[src/rtl/mdu_pkg.sv]
// rtl/mdu_pkg.sv - shared MDU op codes, issue-controller states and request type
package mdu_pkg;

  localparam logic [2:0] MUL    = 3'b000;
  localparam logic [2:0] MULH   = 3'b001;
  localparam logic [2:0] MULHSU = 3'b010;
  localparam logic [2:0] MULHU  = 3'b011;
  localparam logic [2:0] DIV    = 3'b100;
  localparam logic [2:0] DIVU   = 3'b101;
  localparam logic [2:0] REM    = 3'b110;
  localparam logic [2:0] REMU   = 3'b111;

  typedef enum logic [2:0] {
    IDLE,
    ISSUE,
    WAIT,
    DONE,
    DRAIN
  } mdu_issue_state_t;

  typedef struct packed {
    logic [2:0]  op;
    logic [31:0] rs1;
    logic [31:0] rs2;
  } mdu_req_t;

endpackage

[src/rtl/mdu_issue_ctrl.sv]
// rtl/mdu_issue_ctrl.sv - MDU issue/hold/writeback controller; optional result cache under MDU_RESULT_CACHE_EN
module mdu_issue_ctrl
  import mdu_pkg::*;
#(
  parameter int TIMEOUT_CYCLES = 64
) (
  input  logic        clk,
  input  logic        rst_n,
  input  logic        ex_valid_i,
  input  logic [2:0]  ex_op_i,
  input  logic [31:0] ex_rs1_i,
  input  logic [31:0] ex_rs2_i,
  input  logic [4:0]  ex_rd_addr_i,
  input  logic        flush_i,
  output logic        stall_o,
  output logic        mdu_valid_o,
  output logic [2:0]  mdu_op_o,
  output logic [31:0] mdu_rs1_o,
  output logic [31:0] mdu_rs2_o,
  input  logic        mdu_ready_i,
  input  logic [31:0] mdu_rd_i,
  output logic        wb_valid_o,
  output logic [4:0]  wb_rd_addr_o,
  output logic [31:0] wb_data_o,
  output logic        err_timeout_o
);

  localparam int CW = $clog2(TIMEOUT_CYCLES + 1);

  mdu_issue_state_t r_state;
  mdu_req_t         r_req;
  logic [4:0]       r_rd;
  logic             r_mdu_valid;
  logic [31:0]      r_wb_data;
  logic             r_err;
  logic [CW-1:0]    r_cnt;

  mdu_req_t         w_ex_req;
  logic             w_accept;
  logic [CW-1:0]    w_cnt_next;
  logic             w_timeout;
  logic             w_hit;
  logic [31:0]      w_c_data;

  assign w_ex_req   = {ex_op_i, ex_rs1_i, ex_rs2_i};
  assign w_accept   = (r_state == IDLE) && ex_valid_i && !flush_i;
  assign w_cnt_next = r_cnt + CW'(1);
  // The abort fires on the edge where the wait count reaches the limit.
  assign w_timeout  = (w_cnt_next == CW'(TIMEOUT_CYCLES));

`ifdef MDU_RESULT_CACHE_EN
  mdu_req_t    r_c_req;
  logic [31:0] r_c_data;
  logic        r_c_valid;

  assign w_hit    = r_c_valid && (r_c_req == w_ex_req);
  assign w_c_data = r_c_data;

  // Remember the last result delivered by the MDU; forget it on abort
  always_ff @(posedge clk or negedge rst_n) begin
    if (!rst_n) begin
      r_c_valid <= 1'b0;
      r_c_req   <= '0;
      r_c_data  <= '0;
    end else if ((r_state == WAIT) && mdu_ready_i && !flush_i) begin
      r_c_valid <= 1'b1;
      r_c_req   <= r_req;
      r_c_data  <= mdu_rd_i;
    end else if (((r_state == WAIT) || (r_state == DRAIN)) && !mdu_ready_i && w_timeout) begin
      r_c_valid <= 1'b0;
    end
  end
`else
  assign w_hit    = 1'b0;
  assign w_c_data = '0;
`endif

  // Sequencer: accept from EX, pulse the request, wait or drain, hand result to writeback
  always_ff @(posedge clk or negedge rst_n) begin
    if (!rst_n) begin
      r_state     <= IDLE;
      r_req       <= '0;
      r_rd        <= '0;
      r_mdu_valid <= 1'b0;
      r_wb_data   <= '0;
      r_err       <= 1'b0;
      r_cnt       <= '0;
    end else begin
      r_mdu_valid <= 1'b0;
      r_err       <= 1'b0;
      case (r_state)
        IDLE: begin
          if (w_accept) begin
            r_req <= w_ex_req;
            r_rd  <= ex_rd_addr_i;
            if (w_hit) begin
              r_wb_data <= w_c_data;
              r_state   <= DONE;
            end else begin
              r_mdu_valid <= 1'b1;
              r_state     <= ISSUE;
            end
          end
        end
        ISSUE: begin
          r_cnt   <= '0;
          r_state <= flush_i ? DRAIN : WAIT;
        end
        WAIT: begin
          r_cnt <= w_cnt_next;
          if (mdu_ready_i) begin
            if (flush_i) begin
              r_state <= IDLE;
            end else begin
              r_wb_data <= mdu_rd_i;
              r_state   <= DONE;
            end
          end else if (w_timeout) begin
            r_err   <= 1'b1;
            r_state <= IDLE;
          end else if (flush_i) begin
            r_state <= DRAIN;
          end
        end
        DONE: r_state <= IDLE;
        DRAIN: begin
          r_cnt <= w_cnt_next;
          if (mdu_ready_i) begin
            r_state <= IDLE;
          end else if (w_timeout) begin
            r_err   <= 1'b1;
            r_state <= IDLE;
          end
        end
        default: r_state <= IDLE;
      endcase
    end
  end

  // Pipeline hold: busy states stall; while draining only a waiting instruction is held
  always_comb begin
    stall_o = 1'b0;
    case (r_state)
      IDLE:        stall_o = ex_valid_i && !flush_i;
      ISSUE, WAIT: stall_o = 1'b1;
      DRAIN:       stall_o = ex_valid_i;
      default:     stall_o = 1'b0;
    endcase
  end

  assign mdu_valid_o   = r_mdu_valid;
  assign mdu_op_o      = r_req.op;
  assign mdu_rs1_o     = r_req.rs1;
  assign mdu_rs2_o     = r_req.rs2;
  assign wb_valid_o    = (r_state == DONE) && !flush_i;
  assign wb_rd_addr_o  = r_rd;
  assign wb_data_o     = r_wb_data;
  assign err_timeout_o = r_err;

endmodule

[config.mk]
export PLATFORM = asap7
export DESIGN_NAME = mdu_issue_ctrl
export DESIGN_NICKNAME = d
export VERILOG_FILES = /design/src/rtl/mdu_pkg.sv /design/src/rtl/mdu_issue_ctrl.sv
export SDC_FILE = /design/constraint.sdc
export NUM_CORES = 1
export LEC_CHECK = 0
export BUFFER_PORTS_ARGS = -buffer_cell BUFx4_ASAP7_75t_R
export CAP_MARGIN = 20
export CORE_ASPECT_RATIO = 0.9
export CORE_MARGIN = 0.5
export CORE_UTILIZATION = 55
export CORNER = TC
export CTS_CLUSTER_DIAMETER = 20
export DETAILED_ROUTE_END_ITERATION = 7
export PLACE_DENSITY = 0.87
export SLEW_MARGIN = 10
export SYNTH_ARGS = -nofsm -noshare
export SYNTH_HDL_FRONTEND = slang
export SYNTH_SLANG_ARGS = --single-unit
[constraint.sdc]
# times in ps, capacitances in fF
create_clock -name clk -period 670 [get_ports clk]
set_input_delay 100.5 -clock clk [delete_from_list [all_inputs] [get_ports clk]]
set_output_delay 100.5 -clock clk [all_outputs]
set_load 5 [all_outputs]
* Word level (Yosys, flattened, before mapping)
Index checks and enable logic that the tools add are counted.
Word-level totals: bits in registers 116, bits of input ports 109, output and inout port bits 108, logic and storage cells 47
Cells by class: $add $sub $neg 1, equality and inequality tests 8, multiplexer cells 16, bitwise gates (word level) 1, reduce and logical (&&, ||, !) cells 12
Operator list (count):
- two-way mux 3 bit | 7
- case mux 7 bit (2 select lines) | 1
- case mux 3 bit (4 select lines) | 1
- adder 7 x 1 -> 7 bit (second input constant) | 1
- equality test 7 bit (second input constant) | 1
- equality test 3 x 2 -> 1 bit (second input constant) | 2
- AND reduction 3 bit | 2
- two-way mux 1 bit | 5
- logical AND 1 bit | 4
- inequality test 4 bit (second input constant) | 1
- OR reduction 2 bit | 2
- equality test 3 x 1 -> 1 bit (second input constant) | 1
- equality test 3 bit (second input constant) | 1
- logical NOT 3 bit | 1
- inequality test 3 bit (second input constant) | 1
- case mux 1 bit (3 select lines) | 1
- two-way mux 2 bit | 1
- inequality test 2 bit (second input constant) | 1
- AND reduction 2 bit | 1
- nonzero test 2 bit | 1
- logical NOT 1 bit | 1
- NOT 1 bit | 1

* Logic depth before layout (Yosys ltp)
Gate-level depths: netlist of run 1.
depth after elaboration 5, mapped depth 6, gate-level depth less buffers 4

* Worst setup path after synthesis of run 1
OpenSTA, ideal clock, no wires.
path kind register to output, start register r_state[1], end output port stall_o, data arrival time 221.7 ps, data required time 569.5 ps, path slack 347.8 ps, stages on the path, launching flop included 6, path buffers 1, path through DFFASRHQNx1 BUFx3 INVx2 AND2x2 AO21x1 AO32x1
Between the ends: word-level cells in the longest chain between the ends 3, elaborated cells between the ends (all ways) 6, those cells by class eq/ne: 3; mux: 1; reduce/logical: 2
Ends and longest elaborated chain:
- from (decl) | line mdu_issue_ctrl.sv:30 | mdu_issue_state_t r_state;
- from (signal assigned) | line mdu_issue_ctrl.sv:107 | r_state <= flush_i ? DRAIN : WAIT;
- equality test 3 x 1 -> 1 bit or equality test 3 x 2 -> 1 bit (tied branches) | line mdu_issue_ctrl.sv:143 | case (r_state)
- OR reduction 2 bit | line mdu_issue_ctrl.sv:143
- case mux 1 bit (3 select lines) (*) | line mdu_issue_ctrl.sv:143
- to (decl) | line mdu_issue_ctrl.sv:15 | output logic stall_o,
Every way passes the cells marked *; elsewhere a longest branch is shown, timed or not.

* Worst setup path after layout of run 1
Ends and elaborated chain as after synthesis.

==> impl_metrics.tcl, run 1 <==
set metrics [dict create \
    synth_compound_area_share_pct 16.4 \
    multiInputGateArea_um2 24.9 \
    max_clock_freq_mhz 2200 \
    worst_pin_slew_ps 232 \
    cts-root-buf "BUFx4" \
    place_ws_ps 265 \
    vias 5838 \
    synth.cells.most_frequent "116 x DFFASRHQNx1, 113 x INVx1, 108 x AND2x2, 91 x AO21x1, 21 x AO21x2" \
    yosysSeqAreaShare_pct 57.4 \
    critPathLaunchType "flop" \
    final_util_pct 79.8 \
    layout-drive-gt1-share_pct 45.8 \
    ys_ff_latch 116 \
    regArea_um2 44.0 \
    skew_ps 5.28 \
    syn_to_final_growth_pct 42.8 \
    clkLatencyLatePin_ps 83 \
    hold_viol 0 \
    setup_tns_ps 0 \
    synth_top_cell_by_area "DFFASRHQNx1" \
    design_area_um2 109 \
    cts_made_buffers 17 \
    n_fill_cell 611 \
    placed_cell_area_um2 104 \
    synth.most_common_cell "DFFASRHQNx1" \
    p_clk_share_pct 22.9 \
    wl_per_cell_um 1.76 \
    async_flop_share_pct 100 \
    r2r_end "wb_data_o[17]$_DFFE_PN0P_" \
    synth_top_area_share_pct 57.4 \
    drt-total-wl_mm 1.67 \
    diodes 0 \
    ys_top_cells_by_area "DFFASRHQNx1 57%, AND2x2 12%, AO21x1 10%" \
    crit_start "r_state[1]$_DFFE_PN0P_" \
    cts_num_sinks 116 \
    synthAdderAreaFrac_pct 0 \
    crit_path_cell_trace "INVx2, AND2x2, AO21x1, AO32x1, BUFx4" \
    die_width_um 13.4 \
    p_per_area_nw_per_um2 9580 \
    overflow 0 \
    crit_slowest_cell "DFFASRHQNx1" \
    reg2regPathDepth 4 \
    port_buffers 216 \
    worstPathMaxFanout 14 \
    p_switching_w 0.000356 \
    cts_tree "done" \
    maxCapViolCount 0 \
    rr_startpoint "r_state[0]$_DFFE_PN0P_" \
    grt_pass1_vias 5581 \
    netSwitchingFraction_pct 34.0 \
    synth_comb_area_leader "compound AO/OA/AOI/OAI gates" \
    crit_path_end_kind "output port" \
    synthXorXnorAreaFrac_pct 0.438 \
    path_buf_inv 2 \
    critical-path-top-delay-family "flip-flops" \
    max_stage_delay_ps 111 \
    arrival_ps 354 \
    ys.flop_type "DFFASRHQNx1" \
    die_h_um 12.2 \
    rows 41 \
    ys_types 30 \
    start_util_pct 55.9 \
    ctsResizeCount 0 \
    hpwl_mm 1.21 \
    postCtsHoldBufs 0 \
    grt_max_degree 74 \
    setup_viol 0 \
    clk_pin_slew_ps 14 \
    finalNonFillerCells 949 \
    status "completed" \
    p_comb_share_pct 47.5 \
    p_int_w 0.000691 \
    viasPerCell 6.15 \
    synth_area_um2 76.6 \
    fin_crit_sh_pct 67.9 \
    drc_errors 0 \
    dp.cells 918 \
    clockBufferDepth 2 \
    drt_iter0_drc 206 \
    h-tree-depth 4 \
    first_pass_iters 4 \
    relSlewSlack_pct 27.5 \
    power_frac_seq_pct 29.6 \
    rsz0062_at_grt "false" \
    fin_crit_ps 455 \
    setup_slack_ps 215 \
    drtAntennaViolNets 0 \
    drv_slew 0 \
    critPathRequiredTime_ps 570 \
    io_pins 217 \
    vdd_ir_drop_max_v 0.00319 \
    postCtsSetupRepairBufs 0 \
    die_area_um2 164 \
    grt_use_total_pct 12.8 \
    r2r_slack_ps 253 \
    fin_nets 964 \
    p_leak_nw 82.0 \
    ys_warn_count 1 \
    syn_area_per_cell_um2 0.144 \
    gp_congestion 0.575 \
    synth_cells 530 \
    synth-simple-area-share_pct 15.7 \
    worstHoldPathType "primary input to async pin" \
    grt_pass1_wl_mm 2.68 \
    criticalPathCategory "flop to output port" \
    core_um2 137 \
]
sequential cells by signal (all words and copies together) (netlist names):
signal,flops
mdu_rs1_o,32
mdu_rs2_o,32
wb_data_o,32
r_cnt,7
wb_rd_addr_o,5
mdu_op_o,3
r_state,3
err_timeout_o,1
mdu_valid_o,1
power groups by stage:
stage          Combinational, W  Clock [W]  Sequential [W]
2_1_floorplan          0.000342          0        0.000306
3_3_place_gp           0.000490          0        0.000312
3_5_place_dp           0.000495          0        0.000314
4_1_cts                0.000498   0.000241        0.000310
5_1_grt                0.000513   0.000249        0.000313
6_report               0.000497   0.000240        0.000310
cell type report:
cell class | instances | share of cell area, %
Timing Repair Buffer | 218 | 20.3
Multi-Input combinational cell | 268 | 22.8
Sequential cell | 116 | 40.2
Tie cell | 116 | 4.64
Inverter | 118 | 4.80
Clock buffer | 31 | 4.99
Tap cell | 82 | 2.19
cells in the final DEF (no fill, tap or decap):
master       netlist  final
BUFx4              0    217
DFFASRHQNx1      116    116
TIEHIx1            1    116
INVx1            113    113
AND2x2           108    108
AO21x1            91     91
AO21x2            21     21
BUFx10             0     21
OR3x1             10     10
OA21x2             5      5
BUFx2              8      5
INVx2              4      4
OR4x1              4      4
OAI21x1            4      4
BUFx8              0      4
OR2x2              3      3
NAND2x1            3      3
AND3x1             3      3
AO32x1             2      2
AOI211x1           2      2
AOI21x1            2      2
OA211x2            2      2
BUFx3             17      2
NAND3x1            1      1
INVx3              1      1
OR5x2              1      1
AND4x1             1      1
XNOR2x1            1      1
AO211x2            1      1
AOI221x1           1      1
XOR2x2             1      1
AND4x2             1      1
layer usage:
metal / part of all wire, % / track usage (%) / vias up / wire length (um)
M1: - / - / 2158 / -
M5: 4.4 / 4.20 / 0 / 74
M2: 33 / 29.4 / 3036 / 556
M7: 0 / 0 / - / 0
M3: 47 / 24.4 / 528 / 780
M6: 0 / 0 / 0 / 0
M4: 16 / 6.19 / 116 / 261
through the flow:
step	hold slack (ps)	power (W)
2_1_floorplan	62.5	0.000647
3_3_place_gp	65.1	0.000802
3_5_place_dp	66.1	0.000808
4_1_cts	36.1	0.00105
5_1_grt	32.4	0.00108
6_report	36.6	0.00105
how the worst max path moves through the flow:
stage / end / slack, ps / cells past startpoint
3_5_place_dp: wb_data_o[12]$_DFFE_PN0P_ / 265 / 4
4_1_cts: stall_o / 217 / 5
2_1_floorplan: stall_o / 348 / 5
5_1_grt: stall_o / 204 / 5
3_3_place_gp: wb_data_o[13]$_DFFE_PN0P_ / 274 / 4
6_report: stall_o / 215 / 5
cell families after synthesis:
| group | count (synthesis) |
|---|---|
| AOI/OAI and AO/OA | 131 |
| xor gates and xnor gates | 2 |
| buffers and inverters | 145 |
| DFF | 116 |
| other | 1 |
| and+or+nand+nor | 135 |
(Power assumes the default switching activity.)
==> run 2: changes to the inputs <==
--- a/config.mk
+++ b/config.mk
@@ -9,11 +9,11 @@
 export CAP_MARGIN = 20
 export CORE_ASPECT_RATIO = 0.9
 export CORE_MARGIN = 0.5
-export CORE_UTILIZATION = 55
+export CORE_UTILIZATION = 46
 export CORNER = TC
 export CTS_CLUSTER_DIAMETER = 20
 export DETAILED_ROUTE_END_ITERATION = 7
-export PLACE_DENSITY = 0.87
+export PLACE_DENSITY = 0.78
 export SLEW_MARGIN = 10
 export SYNTH_ARGS = -nofsm -noshare
 export SYNTH_HDL_FRONTEND = slang
==> constraint.sdc (replaced) <==
# times in ps, capacitances in fF
create_clock -name clk -period 377 [get_ports clk]
set_input_delay 56.55 -clock clk [delete_from_list [all_inputs] [get_ports clk]]
set_output_delay 56.55 -clock clk [all_outputs]
set_load 5 [all_outputs]
==> run 2 against run 1 <==
  * Utilization down 9.1 points
  * Final cell count up 10%
  * Sequential power up 76%
==> impl_metrics.tcl, run 2 (same netlist as run 1, synthesis figures left out) <==
set metrics [dict create \
    status "completed" \
    critPathLaunchType "flop" \
    vdd_ir_drop_max_v 0.00459 \
    first_pass_iters 4 \
    reg2regPathDepth 6 \
    criticalPathCategory "flop to output port" \
    layout-drive-gt1-share_pct 50.9 \
    cts_num_sinks 116 \
    rr_startpoint "r_state[1]$_DFFE_PN0P_" \
    worst_pin_slew_ps 153 \
    r2r_slack_ps 79 \
    clockBufferDepth 2 \
    relSlewSlack_pct 52.3 \
    netSwitchingFraction_pct 34.8 \
    p_int_w 0.00122 \
    fin_nets 1056 \
    max_clock_freq_mhz 2750 \
    rows 45 \
    clk_pin_slew_ps 14 \
    r2r_end "mdu_rs1_o[31]$_DFFE_PN0P_" \
    grt_use_total_pct 10.8 \
    setup_tns_ps 0 \
    maxCapViolCount 0 \
    final_cell_mix "217 x BUFx4, 116 x DFFASRHQNx1, 116 x TIEHIx1" \
    start_util_pct 46.5 \
    viasPerCell 5.88 \
    drt_iter0_drc 103 \
    cts_tree "done" \
    power_frac_seq_pct 29.2 \
    final_util_pct 70.7 \
    layout_commonest_cell "BUFx4" \
    clkLatencyLatePin_ps 82 \
    port_buffers 216 \
    fin_crit_ps 364 \
    skew_ps 4.39 \
    hold_viol 0 \
    drv_slew 0 \
    critPathRequiredTime_ps 320 \
    drtAntennaViolNets 0 \
    grt_pass1_vias 5546 \
    die_area_um2 193 \
    drc_errors 0 \
    crit_path_end_kind "output port" \
    hpwl_mm 1.23 \
    vias 6155 \
    p_clk_share_pct 22.0 \
    hold_ws_ps 0.697 \
    core_um2 165 \
    h-tree-depth 4 \
    die_width_um 14.6 \
    cts-root-buf "BUFx4" \
    diodes 0 \
    rsz0062_at_grt "false" \
    worstPathMaxFanout 13 \
    gp_congestion 0.554 \
    arrival_ps 308 \
    fin_crit_sh_pct 96.6 \
    syn_to_final_growth_pct 52.1 \
    p_per_area_nw_per_um2 16000 \
    overflow 0 \
    die_h_um 13.2 \
    p_comb_share_pct 48.7 \
    setup_viol 0 \
    wl_per_cell_um 1.67 \
    drt-total-wl_mm 1.75 \
    grt_max_degree 68 \
    p_leak_nw 89.7 \
    p_switching_w 0.000649 \
    worstHoldPathType "primary input to async pin" \
    grt_pass1_wl_mm 2.64 \
    cts_made_buffers 17 \
    io_pins 217 \
]
run 2: cell types whose count changed in the layout (fill, tap and decap cells not counted):
cell | previous run | this run
BUFx4f | 0 | 2
BUFx3 | 2 | 3
BUFx8 | 4 | 3
BUFx10 | 21 | 20
INVx3 | 1 | 2
BUFx2 | 5 | 83
BUFx6f | 0 | 6
INVx4 | 0 | 2
INVx5 | 0 | 2
run 2: worst max path at each step:
stage	from	endpoint	slack, ps	cells past startpoint
6_report	r_state[0]$_DFFE_PN0P_	stall_o	13	6
5_1_grt	r_state[0]$_DFFE_PN0P_	stall_o	0.3	6
4_1_cts	r_state[1]$_DFFE_PN0P_	stall_o	3	6
3_5_place_dp	r_state[1]$_DFFE_PN0P_	stall_o	89	6
3_3_place_gp	r_state[1]$_DFFE_PN0P_	stall_o	91	6
2_1_floorplan	r_state[1]$_DFFE_PN0P_	stall_o	99	5
run 2: metrics by stage:
stage	total power (W)	cell area (um^2)	cells	setup WS, ps
global route	0.00192	116	1047	0.272
finish	0.00187	116	1047	12.7
CTS	0.00186	110	965	2.82
detailed placement	0.00144	105	934	88.7
global placement	0.00143	105	934	91.3
floorplan	0.00115	81.6	645	98.8
run 2: final cells by class:
| type | instances | area, um^2 |
|---|---|---|
| Sequential cell | 116 | 44.0 |
| Timing Repair Buffer | 310 | 29.5 |
| Inverter | 118 | 5.25 |
| Clock inverter | 5 | 0.452 |
| Tie cell | 116 | 5.07 |
| Clock buffer | 24 | 4.71 |
| Fill cell | 787 | 48.2 |
| Multi-Input combinational cell | 268 | 24.9 |
| Tap cell | 90 | 2.62 |
run 2: power groups by stage:
stage	sequential, W	clock [W]	combinational [W]
finish	0.000546	0.000411	0.000910
global route	0.000551	0.000427	0.000940
CTS	0.000546	0.000415	0.000895
detailed placement	0.000553	0	0.000890
global placement	0.000551	0	0.000882
floorplan	0.000543	0	0.000607
run 2: critical path: stages (launching register included):
cell and delay, ps:
DFFASRHQNx1 65, BUFx4f 32, INVx2 10, BUFx3 29, AO21x1 26, AO32x1 31, BUFx4 31
run 2: per-layer routing:
| layer | global-route usage (%) | routed length, um |
|---|---|---|
| M2 | 25.3 | 603 |
| M3 | 19.2 | 825 |
| M4 | 5.01 | 240 |
| M5 | 4.37 | 79 |
| M6 | 0 | 0 |
| M7 | 0 | 0 |
run 2: timing repair:
action                                 4_1_cts  5_1_grt
setup buffers                                0        1
gates resized for setup                      1        3
endpoints found under the hold margin        2       81
hold buffers                                 2       81
setup endpoints to repair                    1        1
==> run 3: changes to the inputs <==
==> constraint.sdc (replaced) <==
# times in ps, capacitances in fF
create_clock -name clk -period 320 [get_ports clk]
set_input_delay 48 -clock clk [delete_from_list [all_inputs] [get_ports clk]]
set_output_delay 48 -clock clk [all_outputs]
set_load 5 [all_outputs]
==> run 3 against run 2 <==
  * The run now ends with negative setup slack unresolved
  * Critical endpoint unchanged
  * Largest power group unchanged
  * Critical path depth down 1
  * Design area increased by 2.4%
  * Final cell count rose by 3.3%
  * Total power up 19%
==> impl_metrics.tcl, run 3 (same netlist as run 1, synthesis figures left out) <==
set metrics [dict create \
    die_area_um2 193 \
    wirelength_m2_um 590 \
    p_per_area_nw_per_um2 18700 \
    cts_made_buffers 17 \
    critPathRequiredTime_ps 272 \
    first_pass_iters 3 \
    die_h_um 13.2 \
    grt_max_degree 60 \
    drc_errors 0 \
    worstHoldPathType "primary input to flop" \
    setup_tns_ps -5.01 \
    p_comb_share_pct 48.8 \
    p_int_w 0.00146 \
    start_util_pct 46.5 \
    worstPathMaxFanout 3 \
    grt_use_total_pct 11.9 \
    cts_tree "done" \
    vias 6336 \
    violations "negative setup slack" \
    critPathLaunchType "flop" \
    criticalPathCategory "flop to output port" \
    worst_pin_slew_ps 138 \
    relSlewSlack_pct 56.9 \
    layout_commonest_cell "BUFx4" \
    hpwl_mm 1.23 \
    rsz0062_at_grt "true" \
    power_frac_seq_pct 28.8 \
    drtAntennaViolNets 0 \
    hold_ws_ps 4.26 \
    cts-root-buf "BUFx4" \
    drt-total-wl_mm 1.81 \
    grt_pass1_vias 6296 \
    maxCapViolCount 0 \
    fin_crit_ps 325 \
    m4_length_um 278 \
    n_fill_cell 718 \
    final_cell_mix "216 x BUFx4, 116 x DFFASRHQNx1, 116 x TIEHIx1" \
    grt_pass1_wl_mm 2.94 \
    p_switching_w 0.000770 \
    status "finished with violations" \
    arrival_ps 277 \
    port_buffers 216 \
    syn_to_final_growth_pct 55.7 \
    clockBufferDepth 2 \
    fin_nets 1088 \
    diodes 0 \
    p_leak_nw 93.0 \
    p_clk_share_pct 22.4 \
    hold_viol 0 \
    h-tree-depth 4 \
    m3WireLength_um 853 \
    overflow 0 \
    io_pins 217 \
    cts_num_sinks 116 \
    vdd_ir_drop_max_v 0.00514 \
    fin_crit_sh_pct 102 \
    clkLatencyLatePin_ps 82 \
    wl_per_cell_um 1.67 \
    setup_slack_ps -5.01 \
    viasPerCell 5.86 \
    layout-drive-gt1-share_pct 52.6 \
    die_width_um 14.6 \
    gp_congestion 0.543 \
    setup_viol 1 \
    crit_path_end_kind "output port" \
    netSwitchingFraction_pct 34.6 \
    skew_ps 4.53 \
    drt_iter0_drc 195 \
    rows 45 \
    core_um2 165 \
    drv_slew 0 \
    place_ws_ps 39.8 \
    max_clock_freq_mhz 3080 \
    clk_pin_slew_ps 14 \
]
run 3: changes by cell type in the layout (fill, tap and decap cells not counted), sizes merged:
cell / delta
BUF: +35
run 3: cell type report:
type	count	area (um^2)	share of cell area [%]
Tap cell	90	2.62	2.20
Tie cell	116	5.07	4.26
Clock inverter	5	0.408	0.342
Inverter	118	5.25	4.40
Sequential cell	116	44.0	36.9
Timing Repair Buffer	342	31.9	26.8
Clock buffer	27	5.00	4.19
Multi-Input combinational cell	268	25.0	21.0
run 3: worst max-delay path: stages (launching register included):
cell,delay (ps)
DFFASRHQNx1,72
BUFx6f,27
AND2x4,18
AO21x1,21
AO32x1,33
BUFx6f,22
run 3: routing by layer:
metal  share of wire [%]  global-route usage [%]  up-vias
M2                    33                    27.2     3252
M6                     0                       0        0
M7                     0                       0        -
M1                     -                       -     2407
M4                    15                    4.93      133
M5                   4.6                    4.20        2
M3                    47                    22.6      542
run 3: through the flow:
stage / area (um^2) / cells / utilization (%) / power (W)
after floorplan: 81.6 / 645 / - / 0.00136
final: 119 / 1082 / 72.4 / 0.00223
after CTS: 119 / 1080 / 72.3 / 0.00223
after global placement: 105 / 938 / 64.0 / 0.00169
after detailed placement: 105 / 938 / 64.0 / 0.00170
after global routing: 119 / 1082 / 72.4 / 0.00229
run 3: worst paths after layout:
path                                              from                     endpoint  slack, ps  cells after the start
worst max-delay path            r_state[2]$_DFFE_PN0P_                      stall_o         -5                      5
worst min-delay path                           flush_i       r_state[0]$_DFFE_PN0P_          4                      3
worst max register to register  r_state[0]$_DFFE_PN0P_     mdu_rs1_o[0]$_DFFE_PN0P_          8                      8
worst min register to register    r_cnt[5]$_DFFE_PN0P_         r_cnt[5]$_DFFE_PN0P_         68                      1
max in group asynchronous                        rst_n     wb_data_o[1]$_DFFE_PN0P_        194                      4
min in group asynchronous                        rst_n  wb_rd_addr_o[4]$_DFFE_PN0P_         12                      3
run 3: timing repair:
item | CTS | global route
endpoints found under the hold margin | 150 | 5
hold buffers | 105 | 1
pin swaps | 1 | 0
resized for setup | 4 | 0
endpoints found under the setup margin | 2 | 2
setup buffers | 5 | 1
run 3: power groups by stage:
stage / logic (W) / registers [W] / clock network [W]
final: 0.00109 / 0.000641 / 0.000500
after global routing: 0.00112 / 0.000648 / 0.000520
after CTS: 0.00108 / 0.000641 / 0.000502
after detailed placement: 0.00105 / 0.000650 / 0
after global placement: 0.00104 / 0.000648 / 0
after floorplan: 0.000715 / 0.000640 / 0
